--- config.mk ---
export PLATFORM = ihp-sg13g2
export DESIGN_NAME = mem_arbiter
export DESIGN_NICKNAME = d
export VERILOG_FILES = /design/src/rtl/mem_arbiter.sv
export SDC_FILE = /design/constraint.sdc
export NUM_CORES = 1
export LEC_CHECK = 0
export BUFFER_PORTS_ARGS = -buffer_cell sg13g2_buf_2
export CORE_ASPECT_RATIO = 0.5
export CORE_MARGIN = 17
export CORE_UTILIZATION = 56
export DETAILED_ROUTE_END_ITERATION = 8
export GPL_TIMING_DRIVEN = 1
export PLACE_DENSITY = 0.83
export REMOVE_ABC_BUFFERS = 1
export SYNTH_ARGS = -nofsm -noshare
export SYNTH_HDL_FRONTEND = slang
export SYNTH_SLANG_ARGS = --single-unit
export TNS_END_PERCENT = 20
--- constraint.sdc ---
create_clock -name clk -period 5.3 [get_ports clk]
set_clock_uncertainty 0.05 [all_clocks]
set_input_delay 1.06 -clock clk [delete_from_list [all_inputs] [get_ports clk]]
set_output_delay 1.06 -clock clk [all_outputs]
set_load 0.1 [all_outputs]
--- src/rtl/mem_arbiter.sv ---
// Round-robin arbiter sharing one byte-wide RAM port between instruction fetch and load/store.
// Define MEM_IO_STALL_EN to add io_buffer_full_i back-pressure on writes into the IO region.
module mem_arbiter #(
  parameter logic [1:0] IO_REGION = 2'b11
) (
  input  logic        clk,
  input  logic        rst,
  input  logic        rdy,
  input  logic        clr_i,
  input  logic        instEn_i,
  input  logic [31:0] instAddr_i,
  output logic        instRdy_o,
  output logic [31:0] instData_o,
  input  logic        dataEn_i,
  input  logic        dataRw_i,
  input  logic [2:0]  dataWid_i,
  input  logic [31:0] dataAddr_i,
  input  logic [31:0] dataData_i,
  output logic        dataRdy_o,
  output logic [31:0] dataData_o,
`ifdef MEM_IO_STALL_EN
  input  logic        io_buffer_full_i,
`endif
  input  logic [7:0]  mem_din_i,
  output logic [7:0]  mem_dout_o,
  output logic [31:0] mem_a_o,
  output logic        mem_wr_o
);

  typedef enum logic [1:0] {S_IDLE, S_BUSY, S_DONE} state_t;

  state_t      r_state;
  logic        r_last;      // 1 = data was granted last
  logic        r_src;       // 1 = current access belongs to the data port
  logic        r_rw;
  logic [2:0]  r_wid;
  logic [31:0] r_addr;
  logic [31:0] r_wdata;
  logic [31:0] r_rdata;
  logic [2:0]  r_k;
  logic        r_flush;
  logic        r_wr;
  logic [31:0] r_a;
  logic [7:0]  r_dout;
  logic        r_inst_rdy;
  logic        r_data_rdy;
  logic [31:0] r_inst_data;
  logic [31:0] r_data_data;

  function automatic logic io_stall(input logic [1:0] region);
`ifdef MEM_IO_STALL_EN
    return io_buffer_full_i && (region == IO_REGION);
`else
    return 1'b0 & (region == IO_REGION);
`endif
  endfunction

  logic        w_gnt_data;
  logic [2:0]  w_wid;
  logic [31:0] w_req_addr;
  logic        w_req_wr;
  logic [31:0] w_byte_addr;
  logic [4:0]  w_shift;
  logic [4:0]  w_wsel;
  logic [31:0] w_rdata;

  assign w_gnt_data  = dataEn_i & (~instEn_i | ~r_last);
  assign w_wid       = (dataWid_i == 3'd1) ? 3'd1 : (dataWid_i == 3'd2) ? 3'd2 : 3'd4;
  assign w_req_addr  = w_gnt_data ? dataAddr_i : instAddr_i;
  assign w_req_wr    = w_gnt_data & dataRw_i;
  assign w_byte_addr = r_addr + {29'd0, r_k};
  // In a read, r_k is the edge index since grant; byte r_k-2 arrives on mem_din_i now.
  assign w_shift     = {r_k[1:0] - 2'd2, 3'b000};
  assign w_wsel      = {r_k[1:0], 3'b000};
  assign w_rdata     = r_rdata | ({24'd0, mem_din_i} << w_shift);

  always_ff @(posedge clk or posedge rst) begin
    if (rst) begin
      r_state     <= S_IDLE;
      r_last      <= 1'b0;
      r_src       <= 1'b0;
      r_rw        <= 1'b0;
      r_wid       <= 3'd4;
      r_addr      <= 32'd0;
      r_wdata     <= 32'd0;
      r_rdata     <= 32'd0;
      r_k         <= 3'd0;
      r_flush     <= 1'b0;
      r_wr        <= 1'b0;
      r_a         <= 32'd0;
      r_dout      <= 8'd0;
      r_inst_rdy  <= 1'b0;
      r_data_rdy  <= 1'b0;
      r_inst_data <= 32'd0;
      r_data_data <= 32'd0;
    end else if (rdy) begin
      case (r_state)
        S_IDLE: begin
          if (!clr_i && (instEn_i || dataEn_i)) begin
            r_state <= S_BUSY;
            r_last  <= w_gnt_data;
            r_src   <= w_gnt_data;
            r_rw    <= w_req_wr;
            r_wid   <= w_gnt_data ? w_wid : 3'd4;
            r_addr  <= w_req_addr;
            r_wdata <= dataData_i;
            r_rdata <= 32'd0;
            r_flush <= 1'b0;
            r_a     <= w_req_addr;
            if (w_req_wr && io_stall(w_req_addr[17:16])) begin
              r_k  <= 3'd0;
              r_wr <= 1'b0;
            end else begin
              r_k  <= 3'd1;
              r_wr <= w_req_wr;
              if (w_req_wr) r_dout <= dataData_i[7:0];
            end
          end
        end
        S_BUSY: begin
          if (r_rw) begin
            // Writes always run to completion; a flush only hides the completion pulse.
            if (clr_i) r_flush <= 1'b1;
            if (r_k == r_wid) begin
              r_wr       <= 1'b0;
              r_data_rdy <= !(r_flush || clr_i);
              r_state    <= S_DONE;
            end else begin
              r_a <= w_byte_addr;
              if (io_stall(w_byte_addr[17:16])) begin
                r_wr <= 1'b0;
              end else begin
                r_wr   <= 1'b1;
                r_dout <= r_wdata[w_wsel +: 8];
                r_k    <= r_k + 3'd1;
              end
            end
          end else if (clr_i) begin
            r_state <= S_IDLE;
          end else begin
            if (r_k < r_wid) r_a <= w_byte_addr;
            if (r_k >= 3'd2) r_rdata <= w_rdata;
            if (r_k == r_wid + 3'd1) begin
              r_state <= S_DONE;
              if (r_src) begin
                r_data_rdy  <= 1'b1;
                r_data_data <= w_rdata;
              end else begin
                r_inst_rdy  <= 1'b1;
                r_inst_data <= w_rdata;
              end
            end
            r_k <= r_k + 3'd1;
          end
        end
        default: begin
          r_inst_rdy <= 1'b0;
          r_data_rdy <= 1'b0;
          r_state    <= S_IDLE;
        end
      endcase
    end
  end

  assign instRdy_o  = r_inst_rdy;
  assign instData_o = r_inst_data;
  assign dataRdy_o  = r_data_rdy;
  assign dataData_o = r_data_data;
  assign mem_a_o    = r_a;
  assign mem_dout_o = r_dout;
  assign mem_wr_o   = r_wr & rdy;

endmodule

### Word level (Yosys, flattened, before mapping)

Cells that the tools add are included.

| word-level totals | value |
|---|---|
| register bits after elaboration | 214 |
| input bits | 114 |
| output and inout bits | 107 |
| word-level logic and storage cells | 125 |

| cells by class | value |
|---|---|
| $add $sub $neg | 4 |
| order comparisons | 2 |
| equality and inequality tests | 22 |
| shift operators | 2 |
| multiplexer cells | 50 |
| bitwise operators | 10 |
| reduce and logical (&&, ||, !) cells | 19 |

Operator list:

| kind | count |
|---|---|
| two-way mux 32 bit | 10 |
| case mux 32 bit (2 select lines) | 2 |
| AND reduction 6 bit | 7 |
| adder 32 x 3 -> 32 bit | 1 |
| two-way mux 8 bit | 4 |
| bitwise OR 32 bit | 1 |
| indexed part select 32 x 6 -> 8 bit | 1 |
| left shift 8 x 5 -> 32 bit | 1 |
| two-way mux 3 bit | 7 |
| inequality test 2 bit, second input constant | 10 |
| inequality test 3 bit, second input constant | 6 |
| case mux 8 bit (2 select lines) | 1 |
| two-way mux 1 bit | 15 |
| two-way mux 2 bit | 5 |
| AND reduction 5 bit | 2 |
| case mux 1 bit (2 select lines) | 4 |
| AND reduction 4 bit | 2 |
| adder 3 x 1 -> 3 bit, second input constant | 2 |
| equality test 3 bit | 2 |
| case mux 3 bit (2 select lines) | 1 |
| NOT 1 bit | 5 |
| inequality test 4 bit, second input constant | 1 |
| case mux 2 bit (2 select lines) | 1 |
| AND 1 bit | 3 |
| 13 further kinds | 15 |

### Depth between registers and ports, before layout

Gate-level depths: netlist of run 1.

| depth | value |
|---|---|
| depth in word-level cells | 7 |
| gate-level depth with buffers | 10 |
| gate-level depth less buffers | 6 |

### Least setup slack after synthesis of run 1

No wires, ideal clock.

| timing | value |
|---|---|
| kind | input port to output port |
| from | input rdy |
| to | output mem_wr_o |
| arrival | 1.501 ns |
| path slack | 2.689 ns |
| cell stages on the path | 2 |
| path through | buf_4 -> and2_1 |

| on the way | value |
|---|---|
| word-level cells in the longest chain between the ends | 1 |

RTL lines:

| what | RTL line | RTL |
|---|---|---|
| start: declaration | 8 | `input logic rdy,` |
| AND 1 bit | 171 | `assign mem_wr_o = r_wr & rdy;` |
| end: declaration | 27 | `output logic mem_wr_o` |

No other way between the ends.

### Worst setup path in the final report of run 1

Same ends and word-level chain as after synthesis.

==> flow_summary.ini, run 1 <==
[status]
run_status = complete, no violations

[setup_path]
required_ps = 4190
critPathTopFamily = buffers and inverters
slack_of_the_worst_reg_to_reg_path_ps = 2720
data_arrival_at_the_endpoint_of_the_critical_path_ps = 1600
critical_path.reg2reg.endpoint = dataData_o[28]
critPathMaxStageDelay_ps = 210
worst_setup_path_end_kind = primary output
critical_path.max_fanout = 8
cp-start-kind = primary input
crit_buf_inv = 3
worst_path_max_delay_cell = buf_2
timing_worst_setup_path_type = in2out
r2r_start = r_k[1]
worst_path_most_repeated_cell = buf_2
ff2ff_path_depth = 13
critical_path_cell_by_cell = buf_2, buf_1, and2_1, buf_2

[worst_hold_path]
holdCritStartpoint = r_rdata[16]
worst_hold_path.num_cells = 2
worstHoldEndpoint = r_rdata[16]
min_path_type = reg2reg

[timing]
finish_stage_setup_viols = 0
timing.final.hold_violations = 0
final_period_minus_worst_setup_slack_ps = 2710
timing.slew.headroom_pct = 84.2
setup_total_negative_slack_ps = 0
pins_over_their_fanout_limit = 0
clock.fmax_ghz = 0.369
timing_worst_slew_pin_value_ps = 396
final.period_utilization_pct = 51.1
grt_setup_unrepaired = no
timing_max_transition_violations_final = 0

[final_layout]
total_area_of_multi_input_combinational_cells_sq_mm = 0.00717
seq_area_sq_mm = 0.0105
layout.filler_cells = 1457
antenna_fix_cells = 0
post_route_cell_area_sq_mm = 0.0219
final_net_count = 1354
final_core_utilization_pct = 67.8
post_route_cells_drive_above_1_share_pct = 20.7
synthToLayoutAreaGrowth_pct = 16.1
finish.cell_count_without_fillers = 1240

[clocking]
post_cts_hold_buffer_count = 0
tritoncts = built
clk_transition_reported_paths_ps = 20
clock_network_latency_to_the_later_pin_of_the_worst_skew_pair_ps = 300
postCtsSetupBuffers = 0
htree_num_levels = 2
cts_num_sinks = 214
clk_path_buf_depth = 3
tritoncts.num_buffers = 32
clock_tree.root_cell = buf_8
cts.repair.resized = 0

[logic_synthesis]
yosys_warnings = 1
synthMostInstantiatedCell = dfrbpq_1
dominant_register_cell_in_the_synthesized_netlist = dfrbpq_1
synth-seq-area-share_pct = 55.5
yosysTopAreaCell = dfrbpq_1
netlist_instances = 965
ys_ff_latch = 214
syn-cell-area_sq_mm = 0.0189
synth.top_cells.by_count = 214 x dfrbpq_1, 118 x o21ai_1, 109 x mux2_1
synth.top_cell.area_share_pct = 55.5
ys_top_cells_by_area = dfrbpq_1 56%, mux2_1 10%, o21ai_1 5.7%
synthDistinctLibCells = 33
synth.avg_cell_area_sq_um = 19.6

[power]
totalPowerFinal_mw = 7.07
ir_drop_mv = 3.15
power_density_mw_per_mm2 = 323
p_leak_nw = 816

[die]
number_of_rows_in_the_core_area = 33
design.die.area_sq_mm = 0.0481
initial_utilization_pct = 58.4
well_tap_count = 0
die_y_um = 164
core_area_sq_mm = 0.0323
die-width_um = 294
design.portCount = 221

[grt]
grt_pass1_vias = 8262
grt_antenna_before_repair = 0
global_route.overflow_total = 0
grt.total_usage_pct = 9.84
grt_max_degree = 9
grt_pass1_wl_mm = 57.6

[drt]
drt-initial-drc-count = 472
post_drt_wl_per_cell_um = 30.2
ant_nets = 0
drt_via_density = 6.50
drc_errors = 0
routed_wirelength_mm = 37.4
via_count = 8064
drt_pre_antenna_iters = 4

[place]
detailed_place.area_sq_mm = 0.0205
placedCellCount = 1206
place_congestion = 0.505
dp.final_hpwl_mm = 29.2
numPortBuffers = 220

[job]
max_cap_viols = 0
## worst max path at each step
stage	end	slack [ps]	start	cells past startpoint
floorplan	r_wid[0]	-1420	rdy	5
global placement	dataData_o[16]	2490	clr_i	11
detailed placement	dataData_o[18]	2390	clr_i	11
CTS	mem_wr_o	2590	rdy	4
global route	dataData_o[28]	2530	r_k[1]	13
finish	mem_wr_o	2590	rdy	4
## cells by family after synthesis
kind of cell	count (synthesis)	synth area share, %
buffers and inverters	102	6.44
AO/OA/AOI/OAI	237	11.7
flip-flops	214	55.5
AND/OR/NAND/NOR	264	11.8
multiplexers	117	12.1
XOR/XNOR	31	2.38
## sequential cells by signal (all words and copies together), names as in the netlist
| name | cells |
|---|---|
| dataData_o | 32 |
| mem_dout_o | 8 |
| r_wdata | 32 |
| r_wr | 1 |
| r_wid | 3 |
| r_rw | 1 |
| r_src | 1 |
| r_flush | 1 |
| r_rdata | 32 |
| instRdy_o | 1 |
| instData_o | 32 |
| dataRdy_o | 1 |
| r_k | 3 |
| r_addr | 32 |
| mem_a_o | 32 |
| r_state | 2 |
## worst register-to-register path: cells and delay by family, from the launching register on
family,cells,stage delay [ps]
buffers and inverters,8,1260
flip-flops,1,200
AND/OR/NAND/NOR,3,670
AO/OA/AOI/OAI,2,270
## layout by cell type (no fill, tap or decap), drive strengths merged, types with 7 or more instances in the layout
cell / Yosys / routed
a21oi: 96 / 96
a22oi: 15 / 15
and2: 9 / 9
and4: 10 / 10
buf: 88 / 362
dfrbpq: 214 / 214
inv: 14 / 15
mux2: 109 / 109
mux4: 8 / 8
nand2: 100 / 100
nand2b: 11 / 11
nand3: 17 / 17
nand4: 15 / 15
nor2: 62 / 62
nor2b: 16 / 16
nor3: 7 / 7
o21ai: 118 / 118
or2: 7 / 7
xnor2: 12 / 12
xor2: 19 / 19
## report_power, final
| group | total (mW) | switching, mW | internal (mW) |
|---|---|---|---|
| logic | 2.41 | 1.68 | 0.736 |
| registers | 3.38 | 0.290 | 3.09 |
| clock network | 1.28 | 0.449 | 0.833 |
## stage by stage
stage | hold slack, ps | worst slack [ps]
after global routing | 244 | 2530
after global placement | 221 | 2490
after floorplan | 212 | -1420
after detailed placement | 223 | 2390
after CTS | 230 | 2590
final | 230 | 2590
## metal layers
layer | global-route usage (%) | wire length [um] | up-vias
Metal4 | 0.173 | 858 | 2
Metal2 | 27.5 | 22600 | 3832
Metal1 | - | - | 4079
Metal5 | 0 | 13 | -
Metal3 | 13.4 | 14000 | 151
## layout make-up
class / instances / area share (%)
Sequential cell: 214 / 47.8
Multi-Input combinational cell: 649 / 32.7
Timing Repair Buffer: 329 / 12.7
Clock buffer: 33 / 6.33
Inverter: 14 / 0.348
Clock inverter: 1 / 0.0331
Power figures use the tool's default switching activity.
==> run 2: changes to the inputs <==
--- a/config.mk
+++ b/config.mk
@@ -8,10 +8,10 @@
 export BUFFER_PORTS_ARGS = -buffer_cell sg13g2_buf_2
 export CORE_ASPECT_RATIO = 0.5
 export CORE_MARGIN = 17
-export CORE_UTILIZATION = 56
+export CORE_UTILIZATION = 50
 export DETAILED_ROUTE_END_ITERATION = 8
 export GPL_TIMING_DRIVEN = 1
-export PLACE_DENSITY = 0.83
+export PLACE_DENSITY = 0.78
 export REMOVE_ABC_BUFFERS = 1
 export SYNTH_ARGS = -nofsm -noshare
 export SYNTH_HDL_FRONTEND = slang
==> constraint.sdc (replaced) <==
create_clock -name clk -period 2.45 [get_ports clk]
set_clock_uncertainty 0.05 [all_clocks]
set_input_delay 0.49 -clock clk [delete_from_list [all_inputs] [get_ports clk]]
set_output_delay 0.49 -clock clk [all_outputs]
set_load 0.1 [all_outputs]
==> run 2 against run 1 <==
Against the previous run: via count barely moved; combinational power grew 120%; clock power increased by 120%.
==> flow_summary.ini, run 2 (synthesis results as in run 1) <==
[status]
run_status = complete, no violations

[die]
number_of_rows_in_the_core_area = 35
die_y_um = 171
core_area_sq_mm = 0.0363
well_tap_count = 0
design.die.area_sq_mm = 0.0529
die-width_um = 309
design.portCount = 221
initial_utilization_pct = 52.0

[setup_path]
timing_worst_setup_path_type = reg2reg
critical_path_cell_by_cell = buf_1, buf_1, a22oi_1, o21ai_1, buf_1, nand4_1, xor2_1, a21oi_1, mux2_1
required_ps = 2580
critical_path.max_fanout = 8
worst_path_max_delay_cell = o21ai_1
setup.worst_path.start = r_k[1]
critPathMaxStageDelay_ps = 340
worst_path_most_repeated_cell = buf_1
data_arrival_at_the_endpoint_of_the_critical_path_ps = 2110
worst_setup_path_end_kind = flop
cp-start-kind = flop
r2r_start = r_k[1]

[power]
p_leak_nw = 1050
totalPowerFinal_mw = 15.4
cell_internal_pwr_mw = 10.1
ir_drop_mv = 12.4
switching_portion_of_total_power_pct = 34.3
pwr-share-comb_pct = 34.3
share_seq_of_total_power_pct = 47.5
total_switching_power_mw = 5.28
power.clock.fraction_pct = 18.2
power_density_mw_per_mm2 = 697

[timing]
timing.slew.headroom_pct = 82.3
grt_setup_unrepaired = no
pins_over_their_fanout_limit = 0
setup_total_negative_slack_ps = 0
final.period_utilization_pct = 80.5
timing_max_transition_violations_final = 0
timing.final.hold_violations = 0
timing_worst_slew_pin_value_ps = 444
timing.hold.ws_ps = 230
finish_stage_setup_viols = 0
final_period_minus_worst_setup_slack_ps = 1970
clock.fmax_ghz = 0.507

[drt]
wl_metal3_mm = 14.2
wl_metal2_mm = 24.2
dr_wl_metal4_um = 783
drt_pre_antenna_iters = 5
ant_nets = 0
via_count = 8065
drt-initial-drc-count = 411
drc_errors = 0
drt_via_density = 6.43
post_drt_wl_per_cell_um = 31.2
routed_wirelength_mm = 39.1

[grt]
grt_pass1_vias = 8211
grt_antenna_before_repair = 0
grt.total_usage_pct = 9.32
grt_max_degree = 9
grt_pass1_wl_mm = 59.7
global_route.overflow_total = 0

[final_layout]
final_net_count = 1368
post_route_cells_drive_above_1_share_pct = 21.3
mostFrequentLayoutCell = buf_2
final_core_utilization_pct = 60.8
finish.cell_count_without_fillers = 1254
synthToLayoutAreaGrowth_pct = 16.9
commonest_cells_after_routing_fill_and_taps_aside = 227 x buf_2, 214 x dfrbpq_1, 118 x o21ai_1
antenna_fix_cells = 0

[clocking]
clk_transition_reported_paths_ps = 30
post_cts_hold_buffer_count = 0
clock_network_latency_to_the_later_pin_of_the_worst_skew_pair_ps = 300
postCtsSetupBuffers = 0
clock_tree.root_cell = buf_8
tritoncts = built
clk_path_buf_depth = 3
tritoncts.num_buffers = 32
htree_num_levels = 2
cts.repair.resized = 0
cts_num_sinks = 214

[worst_hold_path]
holdCritStartpoint = instData_o[20]
min_path_type = reg2reg

[place]
placedCellCount = 1220
numPortBuffers = 220
dp.final_hpwl_mm = 30.7
place_congestion = 0.478

[job]
max_cap_viols = 0
-- run 2: cell types whose count changed in the layout (fill, tap and decap cells not counted), sizes merged --
| cell | before | now |
|---|---|---|
| buf | 362 | 376 |
-- run 2: cell type report --
type / count / area, sq um
Clock buffer: 33 / 1390
Clock inverter: 1 / 7.26
Fill cell: 1784 / 14200
Inverter: 14 / 76.2
Multi-Input combinational cell: 649 / 7170
Sequential cell: 214 / 10500
Timing Repair Buffer: 343 / 2930
-- run 2: power by group through the flow --
| stage | sequential [mW] | clock (mW) | combinational (mW) |
|---|---|---|---|
| final | 7.31 | 2.80 | 5.27 |
| after global routing | 7.42 | 2.94 | 5.58 |
| after CTS | 7.31 | 2.81 | 5.28 |
| after detailed placement | 7.34 | 0 | 5.25 |
| after global placement | 7.29 | 0 | 5.15 |
| after floorplan | 9.32 | 0 | 2.15 |
-- run 2: path summary, 6_finish.rpt --
kind | slack, ps | to | cells after the start
setup / recovery | 480 | mem_a_o[15] | 9
hold / removal | 230 | instData_o[20] | 2
setup reg to reg | 480 | mem_a_o[15] | 9
hold reg to reg | 230 | instData_o[20] | 2
max in group asynchronous | 1090 | instData_o[0] | 5
min in group asynchronous | 610 | r_src | 3
-- run 2: critical path: cells and delay by family (launching register included) --
family	cells	cell delay, ps
multiplexers	1	120
flip-flops	1	200
buffers and inverters	3	580
AO/OA/AOI/OAI	3	610
XOR/XNOR	1	140
AND/OR/NAND/NOR	1	160
-- run 2: layer usage --
metal | part of all wire, % | vias to the layer above | global-route usage (%)
Metal5 | 0 | - | 0
Metal3 | 36 | 136 | 12.5
Metal1 | - | 4119 | -
Metal4 | 2.0 | 0 | 0.0329
Metal2 | 62 | 3810 | 26.4
-- run 2: per-stage QoR --
step | setup slack (ps) | cell area (sq um)
2_1_floorplan | -3700 | 17700
3_3_place_gp | 605 | 20700
3_5_place_dp | 495 | 20700
4_1_cts | 505 | 22100
5_1_grt | 349 | 22100
6_report | 477 | 22100
==> run 3: changes to the inputs <==
--- a/config.mk
+++ b/config.mk
@@ -8,10 +8,10 @@
 export BUFFER_PORTS_ARGS = -buffer_cell sg13g2_buf_2
 export CORE_ASPECT_RATIO = 0.5
 export CORE_MARGIN = 17
-export CORE_UTILIZATION = 50
+export CORE_UTILIZATION = 56
 export DETAILED_ROUTE_END_ITERATION = 8
 export GPL_TIMING_DRIVEN = 1
-export PLACE_DENSITY = 0.78
+export PLACE_DENSITY = 0.83
 export REMOVE_ABC_BUFFERS = 1
 export SYNTH_ARGS = -nofsm -noshare
 export SYNTH_HDL_FRONTEND = slang
==> constraint.sdc (replaced) <==
create_clock -name clk -period 1.95 [get_ports clk]
set_clock_uncertainty 0.05 [all_clocks]
set_input_delay 0.39 -clock clk [delete_from_list [all_inputs] [get_ports clk]]
set_output_delay 0.39 -clock clk [all_outputs]
set_load 0.1 [all_outputs]
==> run 3 against run 2 <==
Against the previous run: final cell count rose by 1.2%; utilization rose by 8.0 points; sequential share of layout area fell by 0.42 points; combinational power rose by 27%; total power rose by 26%; critical path depth fell by 1; setup slack got worse by 290 ps; count of clock-buffer cells in the layout did not move; highest routed layer unchanged.
==> flow_summary.ini, run 3 (synthesis results as in run 1) <==
[status]
run_status = complete, no violations

[power]
share_seq_of_total_power_pct = 47.4
cell_internal_pwr_mw = 12.7
ir_drop_mv = 9.92
power_density_mw_per_mm2 = 870
power.clock.fraction_pct = 18.1
pwr-share-comb_pct = 34.5
p_leak_nw = 812
switching_portion_of_total_power_pct = 34.3
total_switching_power_mw = 6.64

[place]
dp.final_hpwl_mm = 30.4
numPortBuffers = 220
detailed_place.area_sq_mm = 0.0208
place_congestion = 0.504

[drt]
drt_pre_antenna_iters = 5
wl_metal3_mm = 14.2
via_count = 8162
drt_via_density = 6.43
routed_wirelength_mm = 38.7
drc_errors = 0
ant_nets = 0
post_drt_wl_per_cell_um = 30.5
dr_wl_metal4_mm = 1.20
wl_metal2_mm = 23.3
drt-initial-drc-count = 434

[final_layout]
mostFrequentLayoutCell = buf_2
final_core_utilization_pct = 68.8
synthToLayoutAreaGrowth_pct = 17.9
post_route_cells_drive_above_1_share_pct = 22.5
antenna_fix_cells = 0
final_net_count = 1383
post_route_cell_area_sq_mm = 0.0223
commonest_cells_after_routing_fill_and_taps_aside = 241 x buf_2, 214 x dfrbpq_1, 118 x o21ai_1

[setup_path]
setup.worst_path.end = mem_a_o[6]
ff2ff_path_depth = 8
worst_setup_path_end_kind = flop
setup.worst_path.start = r_k[1]
cp-start-kind = flop
slack_of_the_worst_reg_to_reg_path_ps = 190
r2r_start = r_k[1]
critical_path_cell_by_cell = buf_2, xnor2_1, nand3_1, and2_1, o21ai_1, buf_1, buf_1, mux2_1
critPathTopFamily = buffers and inverters
required_ps = 2080
cp_num_cells = 8
worst_path_max_delay_cell = dfrbpq_1
data_arrival_at_the_endpoint_of_the_critical_path_ps = 1890
worst_path_most_repeated_cell = buf_1
critPathMaxStageDelay_ps = 250
critical_path.max_fanout = 8
crit_buf_inv = 3
timing_worst_setup_path_type = reg2reg
critical_path.reg2reg.endpoint = mem_a_o[6]

[job]
max_cap_viols = 0

[timing]
timing_max_transition_violations_final = 0
finish_stage_setup_viols = 0
timing_worst_slew_pin_value_ps = 450
pins_over_their_fanout_limit = 0
timing.final.hold_violations = 0
clock.fmax_ghz = 0.567
final.period_utilization_pct = 90.4
grt_setup_unrepaired = no
final_period_minus_worst_setup_slack_ps = 1760
timing.slew.headroom_pct = 82.0

[clocking]
clk_transition_reported_paths_ps = 30
clk_path_buf_depth = 3
tritoncts.num_buffers = 32
clock_network_latency_to_the_later_pin_of_the_worst_skew_pair_ps = 300
post_cts_hold_buffer_count = 0
clock_tree.root_cell = buf_8
cts_num_sinks = 214
tritoncts = built
htree_num_levels = 2

[die]
die_y_um = 164
design.portCount = 221
number_of_rows_in_the_core_area = 33
initial_utilization_pct = 58.4
design.die.area_sq_mm = 0.0481
die-width_um = 294
core_area_sq_mm = 0.0323
well_tap_count = 0

[grt]
grt_pass1_wl_mm = 59.4
grt.total_usage_pct = 10.2
grt_antenna_before_repair = 0
global_route.overflow_total = 0
grt_pass1_vias = 8416
grt_max_degree = 9

[worst_hold_path]
min_path_type = reg2reg
[run 3: cell count changes in the layout (fill, tap and decap cells not counted), sizes merged]
| cell | delta |
|---|---|
| buf | +15 |
[run 3: worst reg2reg max path: cells and delay by family, from the launching register on]
family	cells	stage delay (ps)
buffers and inverters	3	490
AND/OR/NAND/NOR	2	270
flip-flops	1	250
AO/OA/AOI/OAI	1	240
multiplexers	1	200
XOR/XNOR	1	160
[run 3: worst min path at each step]
stage,cells past startpoint,start,end
after floorplan,2,r_rdata[0],r_rdata[0]
after global placement,2,r_rdata[10],r_rdata[10]
after detailed placement,2,r_rdata[11],r_rdata[11]
after CTS,2,dataData_i[23],r_wdata[23]
after global routing,2,dataData_i[13],r_wdata[13]
final,2,instData_o[28],instData_o[28]
[run 3: metal layers]
metal   GRT usage (%)  up-vias  part of all wire [%]
Metal5              0        -                     0
Metal4          0.319        0                   3.1
Metal3           13.9      211                    37
Metal2           28.3     3821                    60
Metal1              -     4130                     -
[run 3: power groups by stage]
stage | logic, mW | registers (mW) | clock network, mW
floorplan | 2.70 | 11.7 | 0
global placement | 6.48 | 9.15 | 0
detailed placement | 6.63 | 9.22 | 0
CTS | 6.68 | 9.19 | 3.51
global route | 7.10 | 9.33 | 3.65
finish | 6.68 | 9.18 | 3.50
[run 3: what timing repair did]
item                       in CTS  in global routing
resized for setup               0                  1
setup buffers                   0                  2
setup endpoints to repair       0                 26
[run 3: per-stage QoR]
stage,setup TNS (ps),setup slack (ps),hold WS (ps),power [mW],instances
final,0,187,229,19.4,1269
after global routing,0,24.4,211,20.1,1269
after CTS,0,82.0,219,19.4,1267
after global placement,0,231,221,15.6,1233
after detailed placement,0,115,223,15.9,1233
after floorplan,-1072560,-4100,212,14.4,877
[run 3: cell type report]
cell class,instances,area (sq um)
fill,1385,10100
sequential,214,10500
timing repair buffer,358,3130
clock inverter,1,7.26
multi-input combinational,649,7170
inverter,14,76.2
clock buffer,33,1390
